File: src/rtl/rseq_pkg.sv
// ============================================================================
// Module   : rseq_pkg
// Purpose  : Shared constants and state encoding for the micro-op ROM sequencer.
// Revision : 1.0  initial release
// ============================================================================
`default_nettype none

package rseq_pkg;

    localparam int VEC_W  = 8;
    localparam int ADDR_W = 3;

    typedef logic [1:0] state_t;

    localparam state_t IDLE   = 2'd0;
    localparam state_t DRAIN  = 2'd1;
    localparam state_t ISSUE  = 2'd2;
    localparam state_t FINISH = 2'd3;

    localparam logic [ADDR_W-1:0] INT_START  = 3'd0;
    localparam logic [ADDR_W-1:0] INT_LAST   = 3'd3;
    localparam logic [ADDR_W-1:0] IRET_START = 3'd4;
    localparam logic [ADDR_W-1:0] IRET_LAST  = 3'd6;

endpackage

`default_nettype wire

File: src/rtl/rseq_addr_cnt.sv
// ============================================================================
// Module   : rseq_addr_cnt
// Purpose  : Loadable ROM address counter with hold and terminal-word compare.
// Revision : 1.0  initial release
// ============================================================================
`default_nettype none

module rseq_addr_cnt
    import rseq_pkg::*;
(
    input  logic              clk,
    input  logic              rst_n,
    input  logic              i_load,
    input  logic [ADDR_W-1:0] i_load_addr,
    input  logic [ADDR_W-1:0] i_load_end,
    input  logic              i_step,
    output logic [ADDR_W-1:0] o_addr,
    output logic              o_at_end
);

    logic [ADDR_W-1:0] r_addr;
    logic [ADDR_W-1:0] r_end;

    assign o_addr   = r_addr;
    assign o_at_end = (r_addr == r_end);

    // The terminal guard keeps the counter from ever stepping past the last word.
    always_ff @(posedge clk or negedge rst_n) begin
        if (!rst_n) begin
            r_addr <= '0;
            r_end  <= '0;
        end else if (i_load) begin
            r_addr <= i_load_addr;
            r_end  <= i_load_end;
        end else if (i_step && !o_at_end) begin
            r_addr <= r_addr + 1'b1;
        end
    end

endmodule

`default_nettype wire

File: src/rtl/rseq_ctrl.sv
// ============================================================================
// Module   : rseq_ctrl
// Purpose  : Sequencer for the interrupt/exception/IRET micro-op ROM.
// Revision : 1.0  initial release
// ============================================================================
`default_nettype none

module rseq_ctrl
    import rseq_pkg::*;
(
    input  logic              clk,
    input  logic              rst_n,
    input  logic              exc_req,
    input  logic [VEC_W-1:0]  exc_vec,
    input  logic              int_req,
    input  logic [VEC_W-1:0]  int_vec,
    input  logic              if_flag,
    input  logic              iret_dec,
    input  logic              pipe_empty,
    input  logic              dec_stall,
    output logic [ADDR_W-1:0] rseq_addr,
    output logic              rseq_oe,
    output logic [VEC_W-1:0]  rseq_vec,
    output logic              fetch_stall,
    output logic              exc_ack,
    output logic              int_ack,
    output logic              rseq_done
);

    state_t            r_state;
    state_t            w_state_nxt;
    logic              w_load;
    logic [ADDR_W-1:0] w_load_addr;
    logic [ADDR_W-1:0] w_load_end;
    logic              w_step;
    logic              w_take_exc;
    logic              w_take_int;
    logic              w_at_end;
    logic              w_oe_nxt;
    logic              w_done_nxt;
    logic              w_fs_nxt;
    logic [VEC_W-1:0]  w_vec_nxt;

    rseq_addr_cnt u_addr_cnt (
        .clk         (clk),
        .rst_n       (rst_n),
        .i_load      (w_load),
        .i_load_addr (w_load_addr),
        .i_load_end  (w_load_end),
        .i_step      (w_step),
        .o_addr      (rseq_addr),
        .o_at_end    (w_at_end)
    );

    // Outputs are registered from the next-state decode so they line up with the state.
    always_ff @(posedge clk or negedge rst_n) begin
        if (!rst_n) begin
            r_state     <= IDLE;
            rseq_oe     <= 1'b0;
            rseq_done   <= 1'b0;
            fetch_stall <= 1'b0;
            exc_ack     <= 1'b0;
            int_ack     <= 1'b0;
            rseq_vec    <= '0;
        end else begin
            r_state     <= w_state_nxt;
            rseq_oe     <= w_oe_nxt;
            rseq_done   <= w_done_nxt;
            fetch_stall <= w_fs_nxt;
            exc_ack     <= w_take_exc;
            int_ack     <= w_take_int;
            rseq_vec    <= w_vec_nxt;
        end
    end

    always_comb begin
        w_state_nxt = r_state;
        w_load      = 1'b0;
        w_load_addr = INT_START;
        w_load_end  = INT_LAST;
        w_step      = 1'b0;
        w_take_exc  = 1'b0;
        w_take_int  = 1'b0;
        case (r_state)
            IDLE: begin
                if (exc_req) begin
                    w_take_exc  = 1'b1;
                    w_load      = 1'b1;
                    w_state_nxt = DRAIN;
                end else if (int_req && if_flag) begin
                    w_take_int  = 1'b1;
                    w_load      = 1'b1;
                    w_state_nxt = DRAIN;
                end else if (iret_dec) begin
                    w_load      = 1'b1;
                    w_load_addr = IRET_START;
                    w_load_end  = IRET_LAST;
                    w_state_nxt = ISSUE;
                end
            end
            DRAIN: begin
                if (exc_req) begin
                    w_take_exc = 1'b1;
                    w_load     = 1'b1;
                end else if (pipe_empty) begin
                    w_state_nxt = ISSUE;
                end
            end
            ISSUE: begin
                // A nested fault abandons the partial sequence and restarts the drain.
                if (exc_req) begin
                    w_take_exc  = 1'b1;
                    w_load      = 1'b1;
                    w_state_nxt = DRAIN;
                end else if (!dec_stall) begin
                    if (w_at_end) begin
                        w_state_nxt = FINISH;
                    end else begin
                        w_step = 1'b1;
                    end
                end
            end
            FINISH: begin
                w_state_nxt = IDLE;
            end
            default: begin
                w_state_nxt = IDLE;
            end
        endcase
    end

    always_comb begin
        w_oe_nxt   = (w_state_nxt == ISSUE);
        w_done_nxt = (w_state_nxt == FINISH);
        w_fs_nxt   = (w_state_nxt != IDLE);
        w_vec_nxt  = rseq_vec;
        if (w_take_exc) begin
            w_vec_nxt = exc_vec;
        end else if (w_take_int) begin
            w_vec_nxt = int_vec;
        end
    end

endmodule

`default_nettype wire

File: config.mk
export PLATFORM = asap7
export DESIGN_NAME = rseq_ctrl
export DESIGN_NICKNAME = d
export VERILOG_FILES = /design/src/rtl/rseq_pkg.sv /design/src/rtl/rseq_addr_cnt.sv /design/src/rtl/rseq_ctrl.sv
export SDC_FILE = /design/constraint.sdc
export NUM_CORES = 1
export LEC_CHECK = 0
export BUFFER_PORTS_ARGS = -buffer_cell BUFx4_ASAP7_75t_R
export CORE_AREA = 1 1 7.8 8
export CORNER = WC
export DETAILED_ROUTE_END_ITERATION = 7
export DIE_AREA = 0 0 8.8 9
export MAX_ROUTING_LAYER = M5
export PLACE_DENSITY = 0.66
export SLEW_MARGIN = 20
export SYNTH_ARGS = -nofsm -noshare
export SYNTH_HDL_FRONTEND = slang
export SYNTH_SLANG_ARGS = --single-unit
File: constraint.sdc
# times in ps, capacitances in fF
create_clock -name clk -period 1030 [get_ports clk]
set_input_delay 257.5 -clock clk [delete_from_list [all_inputs] [get_ports clk]]
set_output_delay 257.5 -clock clk [all_outputs]
set_load 1 [all_outputs]
File: asap7_excerpts/config.mk
# Excerpt of asap7/config.mk
# The design's config.mk overrides what is set with ?=.
export DONT_USE_CELLS          = *x1p*_ASAP7* *xp*_ASAP7*
export DONT_USE_CELLS          += SDF* ICG*
export PLACE_DENSITY ?= 0.60
export MIN_ROUTING_LAYER       ?= M2
export MIN_CLK_ROUTING_LAYER   ?= M4
export MAX_ROUTING_LAYER       ?= M7
File: asap7_excerpts/tech.lef
# Excerpt of asap7/lef/asap7_tech_1x_201209.lef
LAYER M2
  TYPE ROUTING ;
  DIRECTION HORIZONTAL ;
  WIDTH 0.018 ;
  PITCH 0.045 0.036 ;
END M2
LAYER M3
  TYPE ROUTING ;
  DIRECTION VERTICAL ;
  PITCH 0.036 ;
  WIDTH 0.018 ;
END M3
LAYER M4
  TYPE ROUTING ;
  DIRECTION HORIZONTAL ;
  PITCH 0.048 ;
  WIDTH 0.024 ;
END M4
LAYER M5
  TYPE ROUTING ;
  DIRECTION VERTICAL ;
  PITCH 0.048 ;
  WIDTH 0.024 ;
END M5
LAYER M6
  TYPE ROUTING ;
  DIRECTION HORIZONTAL ;
  PITCH 0.064 ;
  WIDTH 0.032 ;
END M6
LAYER M7
  TYPE ROUTING ;
  DIRECTION VERTICAL ;
  PITCH 0.064 ;
  WIDTH 0.032 ;
  TYPE ROUTING ;
  DIRECTION VERTICAL ;
END M7
# Excerpt of asap7/lef/asap7sc7p5t_28_R_1x_220121a.lef
SITE asap7sc7p5t
  CLASS CORE ;
  SIZE 0.054 BY 0.270 ;
END asap7sc7p5t
File: asap7_excerpts/setRC.tcl
# Excerpt of asap7/setRC.tcl
# kohm/um and fF/um, for estimates until the routed wires are extracted.
set_layer_rc -layer M2 -resistance 4.62311E-02 -capacitance 1.84542E-01
set_layer_rc -layer M3 -resistance 3.63251E-02 -capacitance 1.53955E-01
set_layer_rc -layer M4 -resistance 2.03083E-02 -capacitance 1.89434E-01
set_layer_rc -layer M5 -resistance 1.93005E-02 -capacitance 1.71593E-01
set_layer_rc -layer M6 -resistance 1.18619E-02 -capacitance 1.76146E-01
set_layer_rc -layer M7 -resistance 1.25311E-02 -capacitance 1.47030E-01
set_wire_rc -signal -resistance 3.23151E-02 -capacitance 1.73323E-01
set_wire_rc -clock -resistance 5.13971E-02 -capacitance 1.44549E-01
File: asap7_excerpts/cells.lib
/* Excerpt of the cell library that the flow read, with its values unchanged. Cells: for some kinds
   of gate, the type with the most instances after synthesis of the first run. It also covers part
   of the worst setup path after synthesis of the first run. Delay tables are given for some arcs of
   that path. Units and nominal conditions, the same in each file, are given once. Everything else
   is left out. */
/* asap7/lib/NLDM/asap7sc7p5t_AO_RVT_SS_nldm_211120.lib.gz */
library (asap7sc7p5t_AO_RVT_SS_nldm_211120) {
  delay_model : table_lookup;
  capacitive_load_unit (1,ff);
  leakage_power_unit : "1pW";
  time_unit : "1ps";
  voltage_unit : "1V";
  input_threshold_pct_fall : 50;
  input_threshold_pct_rise : 50;
  nom_temperature : 100;
  nom_voltage : 0.63;
  output_threshold_pct_fall : 50;
  output_threshold_pct_rise : 50;
  slew_lower_threshold_pct_fall : 10;
  slew_lower_threshold_pct_rise : 10;
  slew_upper_threshold_pct_fall : 90;
  slew_upper_threshold_pct_rise : 90;
  operating_conditions (PVT_0P63V_100C) {
    process : 1;
    temperature : 100;
    voltage : 0.63;
  }
  cell (AO21x1_ASAP7_75t_R) {
    area : 0.08748;
    leakage_power () {
      value : 1595.57;
    }
    pin (Y) {
      direction : output;
      function : "(A1 * A2) + (B)";
      max_capacitance : 46.08;
    }
    pin (A1) {
      direction : input;
      capacitance : 0.514506;
    }
    pin (A2) {
      direction : input;
      capacitance : 0.528252;
    }
    pin (B) {
      direction : input;
      capacitance : 0.529141;
    }
  }
}
/* asap7/lib/NLDM/asap7sc7p5t_INVBUF_RVT_SS_nldm_220122.lib.gz */
library (asap7sc7p5t_INVBUF_RVT_SS_nldm_211120) {
  lu_table_template (delay_template_7x7_x1) {
    variable_1 : input_net_transition;
    variable_2 : total_output_net_capacitance;
  }
  cell (BUFx4_ASAP7_75t_R) {
    area : 0.10206;
    pin (Y) {
      direction : output;
      function : "A";
      max_capacitance : 184.32;
      timing () {
        related_pin : "A";
        timing_sense : positive_unate;
        timing_type : combinational;
        cell_rise (delay_template_7x7_x1) {
          index_1 ("5, 10, 20, 40, 80, 160, 320");
          index_2 ("2.88, 5.76, 11.52, 23.04, 46.08, 92.16, 184.32");
          values ( \
            "33.5128, 39.4729, 49.7849, 68.8996, 106.243, 180.491, 328.688", \
            "35.2431, 41.2353, 51.5408, 70.6716, 108.036, 182.248, 330.449", \
            "38.878, 44.8562, 55.1494, 74.2905, 111.627, 185.888, 334.085", \
            "46.5593, 52.5005, 62.7893, 81.939, 119.336, 193.587, 341.807", \
            "59.8078, 65.8752, 76.1721, 95.2065, 132.663, 206.858, 355.043", \
            "78.3359, 84.8688, 95.4042, 114.652, 151.977, 226.092, 374.238", \
            "103.817, 111.04, 122.401, 141.885, 179.146, 253.25, 400.913" \
          );
        }
      }
    }
    pin (A) {
      direction : input;
      capacitance : 0.511385;
    }
  }
  cell (INVx1_ASAP7_75t_R) {
    area : 0.04374;
    leakage_power () {
      value : 707.158;
    }
    pin (Y) {
      direction : output;
      function : "!A";
      max_capacitance : 46.08;
    }
    pin (A) {
      direction : input;
      capacitance : 0.578766;
    }
  }
}
/* asap7/lib/NLDM/asap7sc7p5t_OA_RVT_SS_nldm_211120.lib.gz */
library (asap7sc7p5t_OA_RVT_SS_nldm_211120) {
  lu_table_template (delay_template_7x7_x1) {
    variable_1 : input_net_transition;
    variable_2 : total_output_net_capacitance;
  }
  cell (OA211x2_ASAP7_75t_R) {
    area : 0.11664;
    pin (Y) {
      direction : output;
      function : "(A1 * B * C) + (A2 * B * C)";
      max_capacitance : 92.16;
      timing () {
        related_pin : "A2";
        timing_sense : positive_unate;
        timing_type : combinational;
        cell_rise (delay_template_7x7_x1) {
          index_1 ("5, 10, 20, 40, 80, 160, 320");
          index_2 ("1.44, 2.88, 5.76, 11.52, 23.04, 46.08, 92.16");
          values ( \
            "37.2844, 43.7591, 54.6589, 74.1348, 111.435, 185.298, 332.682", \
            "38.6386, 45.1171, 56.013, 75.4973, 112.799, 186.667, 334.032", \
            "41.541, 48.0157, 58.9054, 78.4, 115.705, 189.584, 336.954", \
            "47.8231, 54.2805, 65.1626, 84.6515, 121.968, 195.848, 343.224", \
            "58.3375, 64.9339, 75.8598, 95.3524, 132.721, 206.547, 353.871", \
            "72.3161, 79.0523, 90.2397, 109.89, 147.56, 221.516, 368.843", \
            "91.0032, 98.3797, 109.835, 129.669, 167.146, 241.379, 388.786" \
          );
        }
      }
    }
    pin (A1) {
      direction : input;
      capacitance : 0.452518;
    }
    pin (A2) {
      direction : input;
      capacitance : 0.481403;
    }
    pin (B) {
      direction : input;
      capacitance : 0.364942;
    }
    pin (C) {
      direction : input;
      capacitance : 0.375156;
    }
  }
}
/* asap7/lib/NLDM/asap7sc7p5t_SEQ_RVT_SS_nldm_220123.lib */
library (asap7sc7p5t_SEQ_RVT_SS_nldm_220123) {
  cell (DFFASRHQNx1_ASAP7_75t_R) {
    area : 0.37908;
    leakage_power () {
      value : 4004.39;
    }
    pin (QN) {
      direction : output;
      function : "IQN";
      max_capacitance : 46.08;
    }
    pin (CLK) {
      direction : input;
      capacitance : 0.433982;
    }
    pin (D) {
      direction : input;
      capacitance : 0.527811;
    }
    pin (RESETN) {
      direction : input;
      capacitance : 0.704025;
    }
    pin (SETN) {
      direction : input;
      capacitance : 1.02641;
    }
    ff (IQN,IQNN) {
      clear : "!SETN";
      clocked_on : "CLK";
      next_state : "!D";
      preset : "!RESETN";
    }
  }
}
=== Cells and area after synthesis of the first run, for the excerpt's cell types ===
{| class="wikitable"
|+ Cells by type
! library cell !! count !! area of all instances (sq um)
|-
| DFFASRHQNx1 || 21 || 7.961
|-
| INVx1 || 21 || 0.919
|-
| AO21x1 || 16 || 1.400
|-
| OA211x2 || 1 || 0.117
|-
| BUFx4 || 1 || 0.102
|-
| other types (20) || 69 || 7.086
|-
| all cells || 129 || 17.583
|}

=== Worst setup path after synthesis of the first run, arc by arc ===
No wires, ideal clock.

* Kind: input -> register
* Arrival at the input port: 257.5 ps

{| class="wikitable"
|+ Arcs
! library cell !! timing arc !! edges !! input slew (ps) !! fanout !! load (fF) !! cell delay (ps) !! output arrival (ps)
|-
| AND4x1 || C -> Y || rise -> rise || 0.0 || 1 || 0.51 || 39.6 || 297.1
|-
| BUFx4 || A -> Y || rise -> rise || 21.3 || 10 || 7.11 || 47.8 || 344.9
|-
| NOR3x1 || B -> Y || rise -> fall || 35.5 || 6 || 4.30 || 43.5 || 388.4
|-
| NAND2x1 || B -> Y || fall -> rise || 58.3 || 1 || 0.48 || 24.2 || 412.6
|-
| OA211x2 || A2 -> Y || rise -> rise || 30.0 || 1 || 1.12 || 43.2 || 455.8
|-
| BUFx6f || A -> Y || rise -> rise || 20.3 || 1 || 0.53 || 23.1 || 478.9
|}

* Arrival time: 478.9 ps
* Required time: 997.6 ps
* Setup slack: 518.6 ps

==> results of run 1 <==
==> synthesized netlist by cell type <==
cell	number	area, um2
AND2x2	10	0.875
AND3x1	4	0.350
AND4x1	3	0.306
AND5x1	2	0.233
AO21x1	16	1.40
AOI21x1	3	0.350
BUFx3	2	0.175
BUFx4	1	0.102
BUFx6f	3	0.437
DFFASRHQNx1	21	7.96
INVx1	21	0.919
INVx2	1	0.0583
INVx3	1	0.0729
INVx8	1	0.146
NAND2x1	5	0.437
NOR2x1	1	0.0875
NOR2x2	1	0.146
NOR3x1	2	0.321
OA211x2	1	0.117
OA21x2	10	1.02
OA31x2	1	0.219
OR3x1	14	1.22
OR4x1	1	0.102
TIEHIx1	1	0.0437
XOR2x2	3	0.481
==> final cells by class <==
cell class	count	area share
Sequential cell	21	0.337
Tap cell	50	0.0618
Tie cell	21	0.0389
Inverter	24	0.0506
Timing Repair Buffer	39	0.169
Clock buffer	4	0.0179
Multi-Input combinational cell	77	0.325
==> placed cells by master (no fill, tap or decap), types with 4 or more instances in the layout <==
master and n:
AND2x2 10, AND3x1 4, AO21x1 16, BUFx4 39, DFFASRHQNx1 21, INVx1 21
NAND2x1 5, OA21x2 10, OR3x1 14, TIEHIx1 21
==> cell families after synthesis <==
| group | Yosys count | synth area share |
|---|---|---|
| XOR/XNOR | 3 | 0.0274 |
| AO/OA/AOI/OAI | 31 | 0.177 |
| AND/OR/NAND/NOR | 43 | 0.232 |
| flip-flops | 21 | 0.453 |
| buffers and inverters | 30 | 0.109 |
| other | 1 | 0.00249 |
==> per-layer routing <==
layer  share of wire  up-vias
M7                 0        -
M6                 0        0
M5             0.049        0
M4             0.091       19
M3              0.46       85
M2              0.40      709
M1                 -      515
==> path summary, 6_finish.rpt <==
kind,slack [ps],cells past startpoint,from,endpoint
setup reg to reg,545,6,r_state[0],u_addr_cnt.o_addr[1]
min in group asynchronous,187,1,rst_n,rseq_vec[7]
setup / recovery,486,2,u_addr_cnt.o_addr[0],rseq_addr[0]
hold / removal,86,1,u_addr_cnt.r_end[1],u_addr_cnt.r_end[1]
hold reg to reg,86,1,u_addr_cnt.r_end[1],u_addr_cnt.r_end[1]
max in group asynchronous,811,1,rst_n,u_addr_cnt.r_end[1]
==> stage by stage <==
step	cells	hold WS (ps)	worst slack, ps	utilization
detailed placement	232	89.6	416	0.509
finish	236	86.4	486	0.518
CTS	236	88.5	488	0.518
floorplan	149	83.7	519	-
global placement	232	87.5	427	0.509
global route	236	90.8	478	0.518
==> where the power goes <==
part / total (uW) / switching (uW) / internal [uW]
Clock: 11.4 / 5.81 / 5.54
Sequential: 21.4 / 1.99 / 19.4
Combinational: 21.3 / 9.11 / 12.0
Total: 54.1 / 16.9 / 37.0
==> sequential cells by signal (all words and copies together), names as in the netlist <==
signal / count
int_ack: 1
fetch_stall: 1
r_state: 2
rseq_done: 1
u_addr_cnt.r_end: 3
exc_ack: 1
rseq_vec: 8
rseq_oe: 1
u_addr_cnt.o_addr: 3
==> worst register-to-register path: cells and delay by family (launching register included) <==
family | cells | stage delay [ps]
buffers and inverters | 2 | 82
AND/OR/NAND/NOR | 2 | 103
flip-flops | 1 | 156
AO/OA/AOI/OAI | 2 | 118
==> summary.md, run 1 <==
| Metric | Value |
|---|---|
| Status | completed |
| CP max stage delay | 125 ps |
| Clock Tree Buf Depth | 2 |
| Synth Warn # | 1 |
| Global Route Usage Sum | 0.0778 |
| Fillers | roughly 260 |
| Layout Skew | 7.34 ps |
| Final instance area | 23.6 um2 |
| Layout Nets | 211 |
| WP data arrival | around 290 ps |
| Largest net degree at the start of global routing | 22 |
| CP top delay family | flip-flops |
| Final Slew Violations | 0 |
| Cts bufs inserted | 3 |
| Residual overflow from global routing | 0 |
| Worst VDD drop | 464 uV |
| CP cell instances | INVx1 -> BUFx4 |
| # hold bufs at CTS | 0 |
| GR Layer Usage M4 | 0.0177 |
| Crit. End Element | output port |
| Max Freq | about 1800 MHz |
| Core Area | 45.6 um2 |
| Startpoint types | flip-flop |
| Via count | between 1k and 1.5k |
| Tot Pwr | 54.1 uW |
| PD cells | 2290 mW/mm2 |
| Synthesized area | 17.6 um2 |
| Post-route ant nets | 0 |
| Post-DP HPWL | 294 um |
| Most Crowded Layer GR | M2 |
| GP Congestion | 0.568 |
| Root Driver | BUFx2 |
| CTS tree | done |
| Setup Buffers After CTS | 0 |
| Antenna Cells | 0 |
| Global-route wire length before repair | 587 um |
| First-pass detailed-route iteration total | 2 |
| Vias in the first global route | 1273 |
| Seq/Total Area, Yosys | 0.453 |
| Io pins | 40 |
| Synth Instances | 129 |
| M3 WL | approximately 170 um |
| Drt via density | 5.63 |
| P&R area growth vs syn | 34.2% |
| Drt wl/cell | 1.54 um |
| Grt M2 use | 0.135 |
| Starting density of the core | 0.386 |
| Clk slew on worst S/H paths | 55 ps |
| Share of layout cells above drive strength 1 | 0.387 |
| Synthesized flop and latch total | 21 |
| Clock sinks | 21 |
| IO buf count | 39 |
| WP buf/inv | 2 |
| Min cycle time layout | around 540 ps |
| Critical path fanouts, max | 4 |
| DIE HEIGHT | 9 um |
| Final hold violations | 0 |
| Area post-placement | 23.2 um2 |
| Type of the worst setup path | flip-flop to output port |
| 1st-iter DRT viols | 33 |
| Worst skew pair latency | 70 ps |
| Remaining DRCs | 0 |
| Yosys cell types | 25 |
| Worst path required time | a little under 800 ps |
| M2 Routed Length | 145 um |
| Worst path slowest cell | DFFASRHQNx1 |
| Routed wl M4 | 33 um |
| Slew of the pin with the lowest slew margin | 148 ps |
| Rel. slew slack | 0.536 |
| Detailed Route WL | about 360 um |
| Register area | 7.96 um2 |
| Max-Cap Viols | 0 |
| Area of the multi-input gates | 7.67 um2 |
| Crit share post-route | 0.528 |
| Synth Area per Inst | 0.136 um2 |
| H-tree depth | 1 |
| Tightest Hold Check Type | flip-flop to flip-flop |
| CTS resizes | 0 |
| Total negative slack | 0 ps |
| Total leakage power | 0.245 uW |
| RSZ-0062 raised after global routing | no |
| Die ar. | roughly 79 um2 |
| M3 Use GR | 0.114 |
| Die X | 8.80 um |
| Final Setup Violations | 0 |
| Site Rows | 25 |
Note: power is estimated with default switching activity, not from simulation.
==> inputs of run 2 (changes only) <==
--- a/config.mk
+++ b/config.mk
@@ -5,13 +5,14 @@
 export SDC_FILE = /design/constraint.sdc
 export NUM_CORES = 1
 export LEC_CHECK = 0
+export ABC_AREA = 1
 export BUFFER_PORTS_ARGS = -buffer_cell BUFx4_ASAP7_75t_R
-export CORE_AREA = 1 1 7.8 8
+export CORE_AREA = 1 1 7.9 8.1
 export CORNER = WC
 export DETAILED_ROUTE_END_ITERATION = 7
-export DIE_AREA = 0 0 8.8 9
+export DIE_AREA = 0 0 8.9 9.1
 export MAX_ROUTING_LAYER = M5
-export PLACE_DENSITY = 0.66
+export PLACE_DENSITY = 0.67
 export SLEW_MARGIN = 20
 export SYNTH_ARGS = -nofsm -noshare
 export SYNTH_HDL_FRONTEND = slang
==> constraint.sdc (replaced) <==
# times in ps, capacitances in fF
create_clock -name clk -period 550 [get_ports clk]
set_input_delay 137.5 -clock clk [delete_from_list [all_inputs] [get_ports clk]]
set_output_delay 137.5 -clock clk [all_outputs]
set_load 1 [all_outputs]
==> run 2 against run 1 <==
- critical path depth stayed put
- combinational power increased to 3.6 times the previous value
- core utilization fell by 0.78 points
- final cell count is 5.9% higher
- non-clock buffer count is the same
- sequential power grew to 2.7 times the previous value
- largest power group is now combinational cells
- highest routed layer unchanged
==> summary.md, run 2 <==
| Metric | Value |
|---|---|
| Residual overflow from global routing | 0 (unchanged) |
| Status | completed |
| Top reg by flops | rseq_vec |
| Root Driver | BUFx2 |
| Largest net degree at the start of global routing | 22 (unchanged) |
| Total leakage power | 0.250 uW (+1.7%) |
| PD cells | 6150 mW/mm2 (+170%) |
| P&R area growth vs syn | 33.6% |
| Post-route ant nets | 0 (unchanged) |
| CTS tree | done |
| Global-route wire length before repair | 570 um (-2.9%) |
| Area contributors post-synth | DFFASRHQNx1, NOR2x1, AO21x1 |
| Global Route Usage Sum | 0.0732 (-0.00464) |
| Final Setup Violations | 0 (unchanged) |
| Crit share post-route | 0.796 |
| Slew of the pin with the lowest slew margin | 118 ps (-30.1 ps) |
| CTS resizes | 0 (unchanged) |
| # hold bufs at CTS | 0 (unchanged) |
| Vias in the first global route | 1190 (-6.5%) |
| Synth Area per Inst | 0.133 um2 (-2.3%) |
| GP Congestion | 0.547 (-3.7%) |
| Most common cell after layout, fill and taps aside | BUFx4 |
| Die ar. | 81.0 um2 (+2.3%) |
| Max Freq | 2280 MHz |
| R2r startpoint | r_state[1] |
| Type of the worst setup path | flip-flop to output port |
| RSZ-0062 raised after global routing | no |
| Site Rows | 26 (+4.0%) |
| Starting density of the core | 0.382 (-0.00403) |
| Total negative slack | 0 ps (unchanged) |
| Clk slew on worst S/H paths | 54 ps (about the same) |
| M2 Routed Length | 130 um (-10%) |
| Via count | 1276 (-3.9%) |
| Cts bufs inserted | 3 (unchanged) |
| Core Area | 48.1 um2 (+5.7%) |
| Fillers | 260 (+1.2%) |
| Final Slew Violations | 0 (unchanged) |
| Crit. End Element | output port |
| Cells on worst reg2reg path | 6 (unchanged) |
| Setup Buffers After CTS | 0 (unchanged) |
| RR Endpoint | u_addr_cnt.o_addr[2] |
| Final hold violations | 0 (unchanged) |
| Min cycle time layout | between 400 and 500 ps |
| Largest register FFs | 8 (unchanged) |
| Last element of the critical path | rseq_addr[0] |
| Startpoint types | flip-flop |
| IO buf count | 39 (unchanged) |
| Worst path required time | 413 ps (-360 ps) |
| FFs w/ async S/R, synth | 1.00 (unchanged) |
| Routed wl M4 | 38 um (+15%) |
| Critical path fanouts, max | 6 (+2) |
| CP top delay family | flip-flops |
| Seq/Total Area, Yosys | 0.433 (-0.0197) |
| DIE HEIGHT | 9.10 um (+1.1%) |
| Tightest Hold Check Type | input pin to asynchronous set/reset pin |
| Drt via density | 5.10 (-9.3%) |
| Post-DP HPWL | 273 um (-7.3%) |
| Clock Tree Buf Depth | 2 (unchanged) |
| H-tree depth | 1 (unchanged) |
| Rel. slew slack | 0.630 (+0.0940) |
| Remaining DRCs | 0 (unchanged) |
| Clock sinks | 21 (unchanged) |
| Top FF cell, synth | DFFASRHQNx1 |
| R2R setup slack | 161 ps (-384 ps) |
| Worst VDD drop | 917 uV (+98%) |
| Detailed Route WL | 335 um (-8.0%) |
| Share of layout cells above drive strength 1 | 0.328 (-0.0588) |
| Layout Nets | 223 (+5.7%) |
| Synthesized flop and latch total | 21 (unchanged) |
| M3 WL | 146 um (-13%) |
| Synth Instances | 138 (+7.0%) |
| Synthesized area | 18.4 um2 (+4.6%) |
| Max-Cap Viols | 0 (unchanged) |
| Final instance area | 24.6 um2 (+4.1%) |
| WP data arrival | 300 ps (+13 ps) |
| Top cell type's share of synthesized area | 0.433 (-0.0197) |
| Top cells by count, synth | INVx1, DFFASRHQNx1, NOR2x1 |
| CP cell instances | INVx1 -> BUFx4 |
| Yosys cell types | 25 (unchanged) |
| Stages on worst setup path | 2 (unchanged) |
| Area post-placement | 24.3 um2 (+4.7%) |
| CP max stage delay | 141 ps (+16 ps) |
| 1st-iter DRT viols | 33 (unchanged) |
| Synth area leader | DFFASRHQNx1 |
| Antenna Cells | 0 (unchanged) |
| Most frequent cells in the layout | BUFx4, INVx1, DFFASRHQNx1, TIEHIx1, NOR2x1 |
| Io pins | 40 (unchanged) |
| Worst skew pair latency | 69 ps (about the same) |
| Synth Warn # | 1 (unchanged) |
| Die X | 8.90 um (+1.1%) |
| First-pass detailed-route iteration total | 3 (+1) |
| Worst setup startpoint | u_addr_cnt.o_addr[0] |
| Layout Skew | 6.03 ps (-1.31 ps) |
| WP buf/inv | 2 (unchanged) |
| Most frequent cell after synthesis | INVx1 |
| Worst path slowest cell | DFFASRHQNx1 |
| Drt wl/cell | 1.34 um (-13%) |
[run 2: cell count changes after synthesis, sizes merged, moves of 4 or more]
cell | previous run | this run
OAI21 | 0 | 8
NAND2 | 5 | 9
OA21 | 10 | 1
OR3 | 14 | 2
INV | 24 | 31
NOR2 | 2 | 17
[run 2: layer usage]
layer | GRT usage | share of wire | vias to the layer above
M5 | 0.0244 | 0.057 | 0
M7 | - | 0 | -
M3 | 0.103 | 0.44 | 71
M1 | - | - | 514
M2 | 0.123 | 0.39 | 667
M6 | - | 0 | 0
M4 | 0.0257 | 0.11 | 24
[run 2: worst min-delay path by stage]
stage | to | cells past startpoint
floorplan | u_addr_cnt.r_end[1] | 1
global placement | u_addr_cnt.r_end[1] | 1
detailed placement | u_addr_cnt.r_end[1] | 1
CTS | u_addr_cnt.r_end[1] | 1
global route | fetch_stall | 1
finish | fetch_stall | 1
[run 2: final cells by class]
type                       instances  area, um2  area share
inverter                          31       1.52      0.0617
clock buffer                       4      0.292      0.0119
multi-input combinational         82       8.38       0.341
timing repair buffer              39       3.98       0.162
tap                               52       1.52      0.0617
tie                               21      0.919      0.0374
sequential                        21       7.96       0.324
[run 2: cell families after synthesis]
family                    after synthesis  share of synthesized area
other                                   1                    0.00238
and+or+nand+nor                        45                      0.229
AOI/OAI and AO/OA                      30                      0.165
DFF                                    21                      0.433
xor gates and xnor gates                7                     0.0619
buffers and inverters                  34                      0.109
[run 2: where the power goes]
| part | total, uW | internal [uW] | leakage [uW] | switching, uW |
|---|---|---|---|---|
| clock | 16.1 | 5.77 | 0.00377 | 10.4 |
| sequential | 57.3 | 47.4 | 0.0472 | 9.85 |
| combinational | 77.6 | 40.4 | 0.199 | 37.0 |
[run 2: through the flow]
step | utilization | cells | power (uW) | setup slack, ps | hold slack, ps
after floorplan | - | 158 | 114 | 189 | 90.9
after global placement | 0.504 | 246 | 136 | 130 | 94.9
after detailed placement | 0.504 | 246 | 136 | 125 | 96.9
after CTS | 0.510 | 250 | 152 | 108 | 68.2
after global routing | 0.510 | 250 | 158 | 99.2 | 65.1
final | 0.510 | 250 | 151 | 112 | 69.4
